--- src/rtl/bram_arbiter.sv ---
// rtl/bram_arbiter.sv - round-robin arbiter sharing one block-memory controller between I and D caches
//
// Purpose:
//   Grants the block-memory controller to one cache port at a time. The
//   winner's request becomes a single-cycle start pulse (m_enable) carrying
//   a latched copy of its address, direction and operation size. While the
//   block is in flight, write data, termination strobe and all controller
//   status are steered between the owner and the controller. After the
//   controller reports m_finished, one guard cycle is left idle before the
//   next start, so the controller can return to its ready state.
//
// Ports:
//   clk, rst                        clock, asynchronous active-high reset
//   i_req / d_req                   per-port request, held until finished
//   i_addr / d_addr                 per-port start address
//   i_rw / d_rw                     per-port direction (1 = write)
//   i_op_size / d_op_size           per-port size (0 = block, 1 = user-terminated)
//   i_finishes_op / d_finishes_op   per-port termination strobe
//   i_data_write / d_data_write     per-port write data
//   i_grant / d_grant               port owns the controller (registered)
//   i_data_write_req / d_...        routed write-data request
//   i_data_read / d_data_read       routed read data
//   i_data_read_valid / d_...       routed read valid
//   i_finished / d_finished         routed finished pulse
//   m_enable                        controller start pulse (registered, 1 cycle)
//   m_addr, m_rw, m_op_size         latched transaction attributes (registered)
//   m_finishes_op, m_data_write     owner's strobe / data while busy
//   m_data_write_req                controller write-data request
//   m_data_read, m_data_read_valid  controller read data / valid
//   m_finished                      controller finished pulse

module bram_arbiter #(
  parameter int DATA_WIDTH = 32,
  parameter int ADDR_WIDTH = 16
) (
  input  logic                  clk,
  input  logic                  rst,

  input  logic                  i_req,
  input  logic [ADDR_WIDTH-1:0] i_addr,
  input  logic                  i_rw,
  input  logic                  i_op_size,
  input  logic                  i_finishes_op,
  input  logic [DATA_WIDTH-1:0] i_data_write,
  output logic                  i_grant,
  output logic                  i_data_write_req,
  output logic [DATA_WIDTH-1:0] i_data_read,
  output logic                  i_data_read_valid,
  output logic                  i_finished,

  input  logic                  d_req,
  input  logic [ADDR_WIDTH-1:0] d_addr,
  input  logic                  d_rw,
  input  logic                  d_op_size,
  input  logic                  d_finishes_op,
  input  logic [DATA_WIDTH-1:0] d_data_write,
  output logic                  d_grant,
  output logic                  d_data_write_req,
  output logic [DATA_WIDTH-1:0] d_data_read,
  output logic                  d_data_read_valid,
  output logic                  d_finished,

  output logic                  m_enable,
  output logic [ADDR_WIDTH-1:0] m_addr,
  output logic                  m_rw,
  output logic                  m_op_size,
  output logic                  m_finishes_op,
  output logic [DATA_WIDTH-1:0] m_data_write,
  input  logic                  m_data_write_req,
  input  logic [DATA_WIDTH-1:0] m_data_read,
  input  logic                  m_data_read_valid,
  input  logic                  m_finished
);

  typedef enum logic [1:0] {
    S_IDLE    = 2'd0,
    S_ISSUE   = 2'd1,
    S_BUSY    = 2'd2,
    S_RELEASE = 2'd3
  } state_t;

  state_t r_state;
  state_t w_state_nxt;

  // Owner encoding: 0 = I, 1 = D. The value is only meaningful in ISSUE and
  // BUSY; every routing path below is qualified by the state, which is how
  // "no owner" is represented without a separate valid bit.
  logic r_owner_d;
  logic r_rr_last_d;

  logic w_start;
  logic w_done;
  logic w_win_d;
  logic w_busy;
  logic w_route_i;
  logic w_route_d;

  // Winner selection: a lone requester wins outright; on a tie the port
  // that did not finish last goes first.
  assign w_win_d = (i_req && d_req) ? ~r_rr_last_d : d_req;

  always_comb begin
    w_state_nxt = r_state;
    w_start     = 1'b0;
    w_done      = 1'b0;
    case (r_state)
      S_IDLE: begin
        if (i_req || d_req) begin
          w_start     = 1'b1;
          w_state_nxt = S_ISSUE;
        end
      end
      S_ISSUE: begin
        w_state_nxt = S_BUSY;
      end
      S_BUSY: begin
        // A requester dropping req here is deliberately not observed; only
        // the controller can end a transaction once it has started.
        if (m_finished) begin
          w_done      = 1'b1;
          w_state_nxt = S_RELEASE;
        end
      end
      S_RELEASE: begin
        w_state_nxt = S_IDLE;
      end
      default: begin
        w_state_nxt = S_IDLE;
      end
    endcase
  end

  always_ff @(posedge clk or posedge rst) begin
    if (rst) begin
      r_state     <= S_IDLE;
      r_owner_d   <= 1'b0;
      r_rr_last_d <= 1'b1;
      i_grant     <= 1'b0;
      d_grant     <= 1'b0;
      m_enable    <= 1'b0;
      m_addr      <= '0;
      m_rw        <= 1'b0;
      m_op_size   <= 1'b0;
    end else begin
      r_state  <= w_state_nxt;
      // The start pulse exists only for the single ISSUE cycle.
      m_enable <= w_start;
      if (w_start) begin
        r_owner_d <= w_win_d;
        i_grant   <= ~w_win_d;
        d_grant   <= w_win_d;
        // Attributes are captured once here and held until the next start,
        // so requester-side changes after the grant cannot disturb the block.
        m_addr    <= w_win_d ? d_addr    : i_addr;
        m_rw      <= w_win_d ? d_rw      : i_rw;
        m_op_size <= w_win_d ? d_op_size : i_op_size;
      end
      if (w_done) begin
        r_rr_last_d <= r_owner_d;
        i_grant     <= 1'b0;
        d_grant     <= 1'b0;
      end
    end
  end

  // Data/status steering is live only in BUSY, so a stray m_finished or
  // read-valid in any other state never reaches a cache.
  assign w_busy    = (r_state == S_BUSY);
  assign w_route_i = w_busy && !r_owner_d;
  assign w_route_d = w_busy &&  r_owner_d;

  assign m_data_write  = w_route_d ? d_data_write  :
                         w_route_i ? i_data_write  : '0;
  assign m_finishes_op = w_route_d ? d_finishes_op :
                         w_route_i ? i_finishes_op : 1'b0;

  assign i_data_write_req  = w_route_i && m_data_write_req;
  assign i_data_read_valid = w_route_i && m_data_read_valid;
  assign i_finished        = w_route_i && m_finished;
  assign i_data_read       = w_route_i ? m_data_read : '0;

  assign d_data_write_req  = w_route_d && m_data_write_req;
  assign d_data_read_valid = w_route_d && m_data_read_valid;
  assign d_finished        = w_route_d && m_finished;
  assign d_data_read       = w_route_d ? m_data_read : '0;

endmodule

--- config.mk ---
export PLATFORM = ihp-sg13g2
export DESIGN_NAME = bram_arbiter
export DESIGN_NICKNAME = d
export VERILOG_FILES = /design/src/rtl/bram_arbiter.sv
export SDC_FILE = /design/constraint.sdc
export NUM_CORES = 1
export LEC_CHECK = 0
export BUFFER_PORTS_ARGS = -buffer_cell sg13g2_buf_2
export CAP_MARGIN = 20
export CORE_MARGIN = 20
export CORE_UTILIZATION = 40
export DETAILED_ROUTE_END_ITERATION = 10
export GPL_TIMING_DRIVEN = 1
export MAX_ROUTING_LAYER = Metal4
export PLACE_DENSITY = 0.84
export SETUP_SLACK_MARGIN = 0.15
export SLEW_MARGIN = 20
export SYNTH_ARGS = -nofsm -noshare
export SYNTH_HDL_FRONTEND = slang
export SYNTH_SLANG_ARGS = --single-unit
--- constraint.sdc ---
create_clock -name clk -period 0.9 [get_ports clk]
set_input_delay 0.045 -clock clk [delete_from_list [all_inputs] [get_ports clk]]
set_output_delay 0.045 -clock clk [all_outputs]
set_load 0.01 [all_outputs]
Yosys cells after proc, flatten, opt, wreduce, memory -nomap -nowiden
Cells that the tools add are included.
{ "op_classes": {"eq_ne": 5, "n_bitwise": 2, "n_reduce_logical": 14, "n_mux": 21} }
{ "op_table": {"columns": ["operator", "count"], "rows": [
  ["32-bit two-way mux", 4],
  ["16-bit two-way mux", 1],
  ["1-bit two-way mux", 13],
  ["1-bit logical AND", 9],
  ["2-bit one-hot mux with 4 select lines", 1],
  ["2-bit equality test, second input constant", 2],
  ["2-bit two-way mux", 2],
  ["2-bit != test, second input constant", 2],
  ["2-bit by 1-bit equality test with 1-bit output, second input constant", 1],
  ["2-bit logical NOT", 1],
  ["1-bit inverter", 2],
  ["2-bit AND reduction", 1],
  ["2-bit nonzero test", 1],
  ["1-bit logical NOT", 1],
  ["1-bit logical OR", 1]
]} }
{ "totals": {"output_inout_bits": 124, "reg_bits": 25, "input_bits": 141, "word_cells": 51} }

Logic depth before layout (Yosys ltp)
Gate-level depths: netlist (run 1).
{ "logic_depth": {"ltp_word": 5, "depth_mapped": 6, "ltp_nobuf": 4} }

Worst setup path before layout (run 1)
Ideal clock, no wire load.
{ "synth_timing": {"kind": "register -> register", "startpoint": "register r_state[1]", "endpoint": "register r_rr_last_d", "setup_ns": 0.123, "t_required_ns": 0.777, "stages_incl_launch_ff": 6, "n_path_buf": 2, "path_slack_ns": 0.069, "period_less_slack_ns": 0.831, "t_arrival_ns": 0.708, "path_cell_list": "dfrbpq_1 -> nor2b_2 -> buf_8 -> buf_2 -> and3_1 -> a21oi_1"} }
{ "synth_between": {"elab_chain_cells": 2} }
{ "synth_lines": {"columns": ["item", "line", "text"], "rows": [
  ["start, declared", "82", "state_t r_state;"],
  ["start signal, assigned", "145", "r_state <= w_state_nxt;"],
  ["2-bit equality test", "106", "case (r_state)"],
  ["1-bit two-way mux", "106", null],
  ["end signal, assigned", "159", "r_rr_last_d <= r_owner_d;"],
  ["end, declared", "89", "logic r_rr_last_d;"]
]} }
No other way between the ends.
A chain may end at the register's enable or synchronous reset.

Worst setup path in the final report (run 1)
{ "layout_timing": {"startpoint": "register r_state[1]", "endpoint": "output port m_data_write[31]"} }
{ "layout_between": {"elab_chain_cells": 4, "word_cells_on_any_way": 5, "classes_between": "eq/ne (1); mux (2); reduce/logical (2)"} }
{ "layout_lines": {"columns": ["item", "line", "text"], "rows": [
  ["2-bit equality test *", "168", "assign w_busy = (r_state == S_BUSY);"],
  ["1-bit logical AND", "169", "assign w_route_i = w_busy && !r_owner_d;"],
  ["32-bit two-way mux", "173", "w_route_i ? i_data_write : '0;"],
  ["32-bit two-way mux *", "172", "assign m_data_write = w_route_d ? d_data_write :"],
  ["end, declared", "68", "output logic [DATA_WIDTH-1:0] m_data_write,"]
]} }
Every way passes the cells marked *; elsewhere a longest branch is shown, timed or not.

==> results of run 1 <==
## power groups by stage
stage / combinational (mW) / sequential, mW / clock (mW)
3_5_place_dp: 4.83 / 2.44 / 0
6_report: 5.66 / 2.41 / 0.480
4_1_cts: 5.39 / 2.41 / 0.484
3_3_place_gp: 4.73 / 2.42 / 0
5_1_grt: 6.05 / 2.44 / 0.521
2_1_floorplan: 2.94 / 2.50 / 0
## registers in the layout, indices dropped and copies added (netlist names)
register and count:
m_enable 1, m_rw 1, i_grant 1, r_state 2, r_owner_d 1, m_op_size 1
m_addr 16, d_grant 1, r_rr_last_d 1
## cell usage in the layout, fill, tap and decap left out, drive strengths merged
master,synthesis,final
nand2,3,3
or2,2,2
nand3,1,1
nor2,3,3
and2,88,88
buf,34,333
nand2b,1,1
nor2b,2,2
a21o,34,34
inv,24,27
xor2,1,1
and3,35,35
a221oi,18,18
a22oi,19,19
a21oi,1,1
dfrbpq,25,25
o21ai,20,20
## area by class of cell
cell class | count | area (sq um)
clock buffer | 5 | 72.6
clock inverter | 3 | 16.3
fill | 485 | 2900
inverter | 24 | 132
multi-input combinational | 228 | 2470
sequential | 25 | 1230
timing repair buffer | 328 | 3330
## per-layer routing
metal	vias up	routed length (microns)
Metal1	1691	-
Metal2	1642	9070
Metal3	150	8660
Metal4	0	1080
Metal5	-	0
## cells by family (layout without fill, tap and decap cells)
logic type,after synthesis,count (layout),share of synthesized area
AO/OA/AOI/OAI,92,92,0.254
AND/OR/NAND/NOR,135,135,0.313
XOR/XNOR,1,1,0.00338
buffers and inverters,58,360,0.145
flip-flops,25,25,0.285
## worst max path at each step
stage | from | to | slack (ns) | depth (start not counted)
floorplan | r_state[1]$_DFFE_PP0P_ | r_rr_last_d$_DFFE_PP1P_ | 0.10 | 5
global placement | r_state[1]$_DFFE_PP0P_ | m_data_write[13] | -0.03 | 6
detailed placement | r_state[1]$_DFFE_PP0P_ | m_data_write[1] | -0.12 | 6
CTS | r_state[1]$_DFFE_PP0P_ | d_data_read[31] | -0.25 | 6
global route | r_state[1]$_DFFE_PP0P_ | m_data_write[1] | -0.30 | 6
finish | r_state[1]$_DFFE_PP0P_ | m_data_write[31] | -0.24 | 6
## metrics by stage
step,setup WS [ns],cell area (sq um),cells,hold slack [ns],TNS (ns)
after floorplan,0.101,4410,311,0.125,0
after global placement,-0.0329,6750,597,0.203,-0.816
after detailed placement,-0.120,6750,597,0.219,-5.13
after CTS,-0.253,7110,610,0.00328,-21.92
after global routing,-0.304,7240,613,0.00655,-28.50
final,-0.241,7240,613,0.0143,-21.10
## timing repair
item                                    CTS  global route
setup buffers                             5             3
endpoints found under the setup margin  126           126
gates resized for setup                  35            12
pin swaps                                14            19
## critical path, delay by kind of cell (launching register included)
kind	cells	cell delay, ns
AO/OA/AOI/OAI	1	0.10
buffers and inverters	3	0.29
flip-flops	1	0.19
AND/OR/NAND/NOR	2	0.31
==> impl_metrics.yaml, run 1 <==
power_and_ir_drop:
  pwr-share-clk: 0.056
  peakVddDrop_uv: 9660
  combPwrFrac: 0.662
  p_seq_frac: 0.282
  p_int_mw: 5.47
  power.density_nw_per_um2: 1180
  total_power_mw: 8.55
  p_switching_mw: 3.07
  sw_frac_of_total: 0.360
  p_leak_nw: 253
drt:
  dr.pass1.iters: 4
  drc: 0
  avgViaCountPerCell: 5.68
  wl_per_cell_microns: 30.7
  wirelength_microns: 18800
  vias: 3483
  dr.first_iter.drc_count: 232
  ant_nets: 0
clock_tree:
  clkTransAtPathRegs_ns: 0.05
  cts_tree: "done"
  clock_latency_ns: 0.20
  cts_hold_buf: 0
  cts_buffers: 5
  cts.sinks: 25
  cts_buffer_depth: 2
  clock-root-buffer: "buf_4"
  htreeDepth: 2
run_status:
  status: "finished, violations left"
  violations: "setup timing"
placement:
  hpwl_microns: 16400
  globalplace.congestion: 0.896
  portBuffers: 264
timing:
  hold_viol: 0
  timing.fmax_ghz: 0.877
  period_minus_slack_ns: 1.14
  finalWorstSetupSlack_ns: -0.241
  finalSetupViolCount: 112
  post-route-period-util: 1.27
  clock_skew_ns: 0.00407
  maxSlewHeadroom: 0.916
  tightest_slew_ns: 0.209
  finalMaxSlewViolations: 0
  rsz0062_at_grt: "yes"
  drv_fanout: 0
synth:
  synth_area_sq_um: 4290
  syn_nets: 452
  yosys_warnings: 1
  avgSynthCellArea_sq_um: 13.8
  synth.area.top_cells: "dfrbpq_1 (29%), and2_1 (19%), and3_1 (10%)"
  ys_seq_elements: 25
  synth_most_common_cell: "and2_1"
  ys.flop_type: "dfrbpq_1"
  syn_inst: 311
  synth_area_leader_cell: "dfrbpq_1"
  netlist_top_cells_count: "and2_1 (88), and3_1 (35), a21o_1 (34)"
  synth_seq_area_share: 0.285
  synth_top_area_frac: 0.285
  ys_types: 22
final_layout:
  diodes: 0
  drive_gt1_frac: 0.524
  syn2layout_area_growth_pct: 68.7
  final_util: 0.714
  nNetsFinal: 753
global_route:
  antenna_found_initial: 0
  grt_util_metal2: 0.286
  gr-usage-metal4: 0.00962
  grt_pass1_wl_microns: 26000
  top_usage_layer: "Metal2"
  grt_pass1_vias: 3485
  grt_overflow: 0
  gr-usage-metal3: 0.186
  track_usage: 0.163
  grt_max_degree: 9
hold_path:
  hp-class: "input port to register"
  whs_path_depth: 2
  whs_endpoint: "d_grant$_DFFE_PP0P_"
  min_from: "m_finished"
worst_setup_path:
  crit_slowest_cell: "dfrbpq_2"
  reg2reg_slack_ns: -0.06
  worst_path_most_repeated_cell: "buf_8"
  cp_data_arrival_time_ns: 1.10
  cp.required_ns: 0.85
  r2r_cells: 6
  r2r_start: "r_state[1]$_DFFE_PP0P_"
  endpoint_kind: "output port"
  crit_type: "register to output port"
  cpPeakStageDelay_ns: 0.19
  cp-start-kind: "register"
  crit_chain: "nor2b_2 > and2_2 > buf_8 > buf_8 > a21o_1 > buf_2"
  reg2reg_to: "m_addr[14]$_DFFE_PP0P_"
  path_max_fanout: 8
run:
  cap_violations: 0
floorplan:
  die_x_microns: 144
  core_sq_um: 10100
  dieArea_sq_um: 20600
  ios: 265
  initial_core_util: 0.423
  tapCellCount: 0
  fp.dieH_microns: 144
  rows: 26
Note: power is estimated with default switching activity, not from simulation.
==> inputs of run 2 (changes only) <==
Settings changed: CTS_BUF_LIST set to sg13g2_buf_8, CTS_CLUSTER_SIZE set to 8.
==> run 2 against run 1 <==
- the flow still finishes with violations (setup timing)
- total power grew 3.0%
- non-clock buffer count unchanged
- clock power rose by 48%
- final area increased by 0.65%
- flip-flop and latch count is the same
- die area unchanged
- cell count unchanged
- global-route usage is essentially flat
- utilization increased by 0.47 points
- critical path depth unchanged
- sequential power barely moved
- fmax up 6.2%
- critical path type unchanged
- critical endpoint unchanged
==> impl_metrics.yaml, run 2 (synthesis gave the netlist of run 1 again) <==
power_and_ir_drop:
  combPwrFrac: 0.644
  p_int_mw: 5.69
  pwr-share-clk: 0.081
  p_leak_nw: 252
  p_seq_frac: 0.275
  p_switching_mw: 3.11
  peakVddDrop_uv: 10700
  sw_frac_of_total: 0.354
  power.density_nw_per_um2: 1210
clock_tree:
  clock-root-buffer: "buf_8"
  cts_buffer_depth: 2
  htreeDepth: 2
  cts_hold_buf: 0
  cts_tree: "done"
  clkTransAtPathRegs_ns: 0.03
  clock_latency_ns: 0.14
  cts.sinks: 25
  cts_buffers: 5
global_route:
  antenna_found_initial: 0
  grt_pass1_vias: 3475
  track_usage: 0.163
  grt_pass1_wl_microns: 26000
  grt_max_degree: 9
  grt_overflow: 0
floorplan:
  ios: 265
  rows: 26
  initial_core_util: 0.423
  core_sq_um: 10100
  die_x_microns: 144
  dieArea_sq_um: 20600
  fp.dieH_microns: 144
  tapCellCount: 0
drt:
  wl_per_cell_microns: 30.7
  vias: 3476
  ant_nets: 0
  drc: 0
  dr.pass1.iters: 4
  avgViaCountPerCell: 5.67
  dr.first_iter.drc_count: 245
  wirelength_microns: 18800
timing:
  hold_viol: 0
  timing.fmax_ghz: 0.931
  period_minus_slack_ns: 1.07
  post-route-period-util: 1.19
  holdWs_ns: 0.0749
  clock_skew_ns: 0.00273
  maxSlewHeadroom: 0.912
  finalSetupViolCount: 112
  tightest_slew_ns: 0.222
  drv_fanout: 0
  setup_tns_ns: -14.31
  rsz0062_at_grt: "yes"
  finalMaxSlewViolations: 0
  finalWorstSetupSlack_ns: -0.174
final_layout:
  layout_common_cells: "buf_2 (280), and2_1 (86), and3_1 (35), a21o_1 (34), inv_1 (25)"
  fillers: 479
  final_util: 0.719
  drive_gt1_frac: 0.525
  largest_reg_flops: 16
  nNetsFinal: 753
  largest_register: "m_addr"
  multi_input_area_sq_um: 2470
  seq_area_sq_um: 1230
  diodes: 0
  largest_registers: "m_addr: 16 flops, r_state: 2 flops"
  final_common_cell: "buf_2"
  syn2layout_area_growth_pct: 69.8
worst_setup_path:
  endpoint_kind: "output port"
  crit_type: "register to output port"
  cp-start-kind: "register"
  cp_data_arrival_time_ns: 1.03
  r2r_start: "r_state[1]$_DFFE_PP0P_"
  cp.required_ns: 0.85
  reg2reg_to: "m_addr[0]$_DFFE_PP0P_"
  r2r_cells: 6
  path_max_fanout: 8
  reg2reg_slack_ns: -0.06
hold_path:
  min_from: "m_finished"
  whs_path_depth: 2
  hp-class: "input port to register"
  whs_endpoint: "d_grant$_DFFE_PP0P_"
run:
  cap_violations: 0
run_status:
  status: "finished, violations left"
  violations: "setup timing"
placement:
  place_ws_ns: -0.120
  hpwl_microns: 16400
  globalplace.congestion: 0.896
  portBuffers: 264
## run 2: what timing repair did
| action | CTS | global route |
|---|---|---|
| resized for setup | 35 | 13 |
| pin swaps | 14 | 19 |
| endpoints found under the setup margin | 126 | 126 |
| setup buffers | 5 | 3 |
## run 2: area by class of cell
cell class | count | area share
timing repair buffer | 328 | 0.457
sequential | 25 | 0.168
clock inverter | 3 | 0.00224
clock buffer | 5 | 0.0162
inverter | 24 | 0.0184
multi-input combinational | 228 | 0.338
## run 2: critical path: stages, from the launching register on
cell and delay [ns]:
dfrbpq_2 0.18, nor2b_2 0.15, and2_2 0.16, buf_8 0.11
buf_8 0.08, a21o_1 0.10, buf_2 0.10
## run 2: worst max path at each step
| stage | from | to | slack [ns] | depth (start not counted) |
|---|---|---|---|---|
| floorplan | r_state[1]$_DFFE_PP0P_ | r_rr_last_d$_DFFE_PP1P_ | 0.10 | 5 |
| global placement | r_state[1]$_DFFE_PP0P_ | m_data_write[13] | -0.03 | 6 |
| detailed placement | r_state[1]$_DFFE_PP0P_ | m_data_write[1] | -0.12 | 6 |
| CTS | r_state[1]$_DFFE_PP0P_ | d_data_read[31] | -0.19 | 6 |
| global route | r_state[1]$_DFFE_PP0P_ | m_data_write[1] | -0.23 | 6 |
| finish | r_state[1]$_DFFE_PP0P_ | m_data_write[31] | -0.17 | 6 |
## run 2: routing by layer
layer | wire length, microns | GRT usage | vias to the layer above | part of all wire
Metal4 | 837 | 0.00664 | 0 | 0.044
Metal3 | 8670 | 0.188 | 133 | 0.46
Metal5 | 0 | - | - | 0
Metal1 | - | - | 1694 | -
Metal2 | 9330 | 0.286 | 1649 | 0.50
## run 2: power by group through the flow
stage,Combinational [mW],Clock (mW),Sequential (mW)
final,5.67,0.709,2.42
after global routing,6.05,0.752,2.45
after detailed placement,4.83,0,2.44
after CTS,5.39,0.719,2.42
after floorplan,2.94,0,2.50
after global placement,4.73,0,2.42
## run 2: through the flow
step / area [sq um] / power (mW) / std cells
finish: 7290 / 8.80 / 613
global route: 7290 / 9.26 / 613
CTS: 7150 / 8.53 / 610
detailed placement: 6750 / 7.27 / 597
global placement: 6750 / 7.14 / 597
floorplan: 4410 / 5.44 / 311
==> inputs of run 3 (changes only) <==
Settings changed: CORE_MARGIN 20 to unset, RECOVER_POWER set to 100.
==> run 3 against run 2 <==
- the flow still finishes with violations (setup timing)
- cell count is 0.98% higher
- critical path depth is the same
- non-clock buffer count increased by 6
- combinational power is 2% higher
- routed wire length shrank 5.1%
- clock skew down 0.00073 ns
- flip-flop and latch count unchanged
- clock power decreased by 1%
- first-iteration DRC count is 6.5% higher
- register-to-register slack improved by 0.02 ns
- sequential share of layout area shrank 0.24 points
- setup slack improved by 0.011 ns
- largest cell class unchanged
- highest routed layer unchanged
==> impl_metrics.yaml, run 3 (synthesis gave the netlist of run 1 again) <==
run_status:
  status: "finished, violations left"
  violations: "setup timing"
clock_tree:
  cts.sinks: 25
  cts_hold_buf: 0
  clkTransAtPathRegs_ns: 0.03
  cts_buffers: 5
  cts_tree: "done"
  cts_buffer_depth: 2
  htreeDepth: 2
  clock_latency_ns: 0.14
  clock-root-buffer: "buf_8"
worst_setup_path:
  crit_chain: "nor2b_2 > and2_2 > buf_8 > buf_16 > a21o_1 > buf_2"
  reg2reg_slack_ns: -0.04
  cp-start-kind: "register"
  cp_data_arrival_time_ns: 1.02
  r2r_start: "r_state[1]$_DFFE_PP0P_"
  crit_slowest_cell: "dfrbpq_2"
  cp.required_ns: 0.85
  endpoint_kind: "output port"
  path_max_fanout: 8
  cpPeakStageDelay_ns: 0.18
  crit_type: "register to output port"
  crit_path_start: "r_state[1]$_DFFE_PP0P_"
floorplan:
  core_sq_um: 10500
  ios: 265
  initial_core_util: 0.408
  die_x_microns: 139
  rows: 27
  tapCellCount: 0
  fp.dieH_microns: 139
  dieArea_sq_um: 19200
timing:
  finalSetupViolCount: 115
  rsz0062_at_grt: "yes"
  maxSlewHeadroom: 0.911
  hold_viol: 0
  timing.fmax_ghz: 0.941
  tightest_slew_ns: 0.223
  finalWorstSetupSlack_ns: -0.162
  clock_skew_ns: 0.00201
  setup_tns_ns: -12.99
  period_minus_slack_ns: 1.06
  finalMaxSlewViolations: 0
  post-route-period-util: 1.18
  drv_fanout: 0
global_route:
  antenna_found_initial: 0
  grt_pass1_vias: 3534
  grt_pass1_wl_microns: 26000
  grt_max_degree: 9
  grt_overflow: 0
  track_usage: 0.171
drt:
  dr.pass1.iters: 4
  dr.first_iter.drc_count: 261
  ant_nets: 0
  vias: 3295
  wl_per_cell_microns: 28.9
  drc: 0
  avgViaCountPerCell: 5.32
  wirelength_microns: 17900
hold_path:
  hp-class: "input port to register"
  min_from: "m_finished"
power_and_ir_drop:
  total_power_mw: 8.89
  pwr-share-clk: 0.079
  p_int_mw: 5.82
  power.density_nw_per_um2: 1200
  p_switching_mw: 3.07
  sw_frac_of_total: 0.345
  peakVddDrop_uv: 8370
  combPwrFrac: 0.649
  p_seq_frac: 0.272
  p_leak_nw: 268
final_layout:
  diodes: 0
  nNetsFinal: 759
  drive_gt1_frac: 0.489
  largest_register: "m_addr"
  largest_registers: "m_addr: 16 flops, r_state: 2 flops"
  layout_common_cells: "buf_2 (256), and2_1 (86), buf_1 (48), and3_1 (35), a21o_1 (34)"
  final_common_cell: "buf_2"
  syn2layout_area_growth_pct: 72.5
  fillers: 521
  final_util: 0.703
  largest_reg_flops: 16
run:
  cap_violations: 0
placement:
  globalplace.congestion: 0.902
  hpwl_microns: 15400
  place_ws_ns: -0.0451
  portBuffers: 264
-- run 3: changes by cell type in the layout (fill, tap and decap cells not counted) --
cell / before / now
buf_1: 21 / 48
buf_16: 3 / 4
buf_2: 280 / 256
buf_4: 7 / 3
buf_8: 22 / 28
dfrbpq_1: 24 / 23
dfrbpq_2: 1 / 2
nand2b_1: 1 / 0
nand2b_2: 0 / 1
-- run 3: layout make-up --
class	count	area, sq um	area share
clock buffer	5	118	0.0159
timing repair buffer	334	3440	0.464
inverter	24	134	0.0181
multi-input combinational	228	2470	0.334
clock inverter	3	16.3	0.00220
sequential	25	1230	0.166
-- run 3: worst paths after layout --
check                      cells after the start                      to
max                                            6         m_data_write[9]
min                                            2     d_grant$_DFFE_PP0P_
max reg2reg                                    6  m_addr[13]$_DFFE_PP0P_
min reg2reg                                    2   m_addr[0]$_DFFE_PP0P_
max in group asynchronous                      3   m_addr[0]$_DFFE_PP0P_
min in group asynchronous                      2  r_state[1]$_DFFE_PP0P_
-- run 3: power by group through the flow --
stage / Combinational (mW) / Clock, mW / Sequential [mW]
2_1_floorplan: 2.94 / 0 / 2.50
3_3_place_gp: 4.69 / 0 / 2.42
3_5_place_dp: 4.78 / 0 / 2.44
4_1_cts: 5.40 / 0.715 / 2.42
5_1_grt: 6.21 / 0.759 / 2.46
6_report: 5.77 / 0.701 / 2.42
-- run 3: per-layer routing --
metal   routed length, microns  global-route usage
Metal5                       0                   -
Metal4                     460            0.000729
Metal3                    9200               0.220
Metal2                    8210               0.276
-- run 3: per-stage QoR --
step / cell area, sq um / hold WS [ns] / std cells
after floorplan: 4410 / 0.125 / 311
after global placement: 6790 / 0.208 / 601
after detailed placement: 6790 / 0.206 / 601
after CTS: 7220 / 0.0563 / 613
after global routing: 7410 / 0.0633 / 619
final: 7410 / 0.0677 / 619
-- run 3: what timing repair did --
item | in CTS | in global routing
setup buffers | 4 | 6
gates resized for setup | 43 | 23
pin swaps | 26 | 20
setup endpoints to repair | 127 | 126
-- run 3: worst max-delay path, delay by kind of cell (launching register included) --
kind | cells | cell delay [ns]
AO/OA/AOI/OAI | 1 | 0.11
flip-flops | 1 | 0.18
buffers and inverters | 3 | 0.27
AND/OR/NAND/NOR | 2 | 0.31
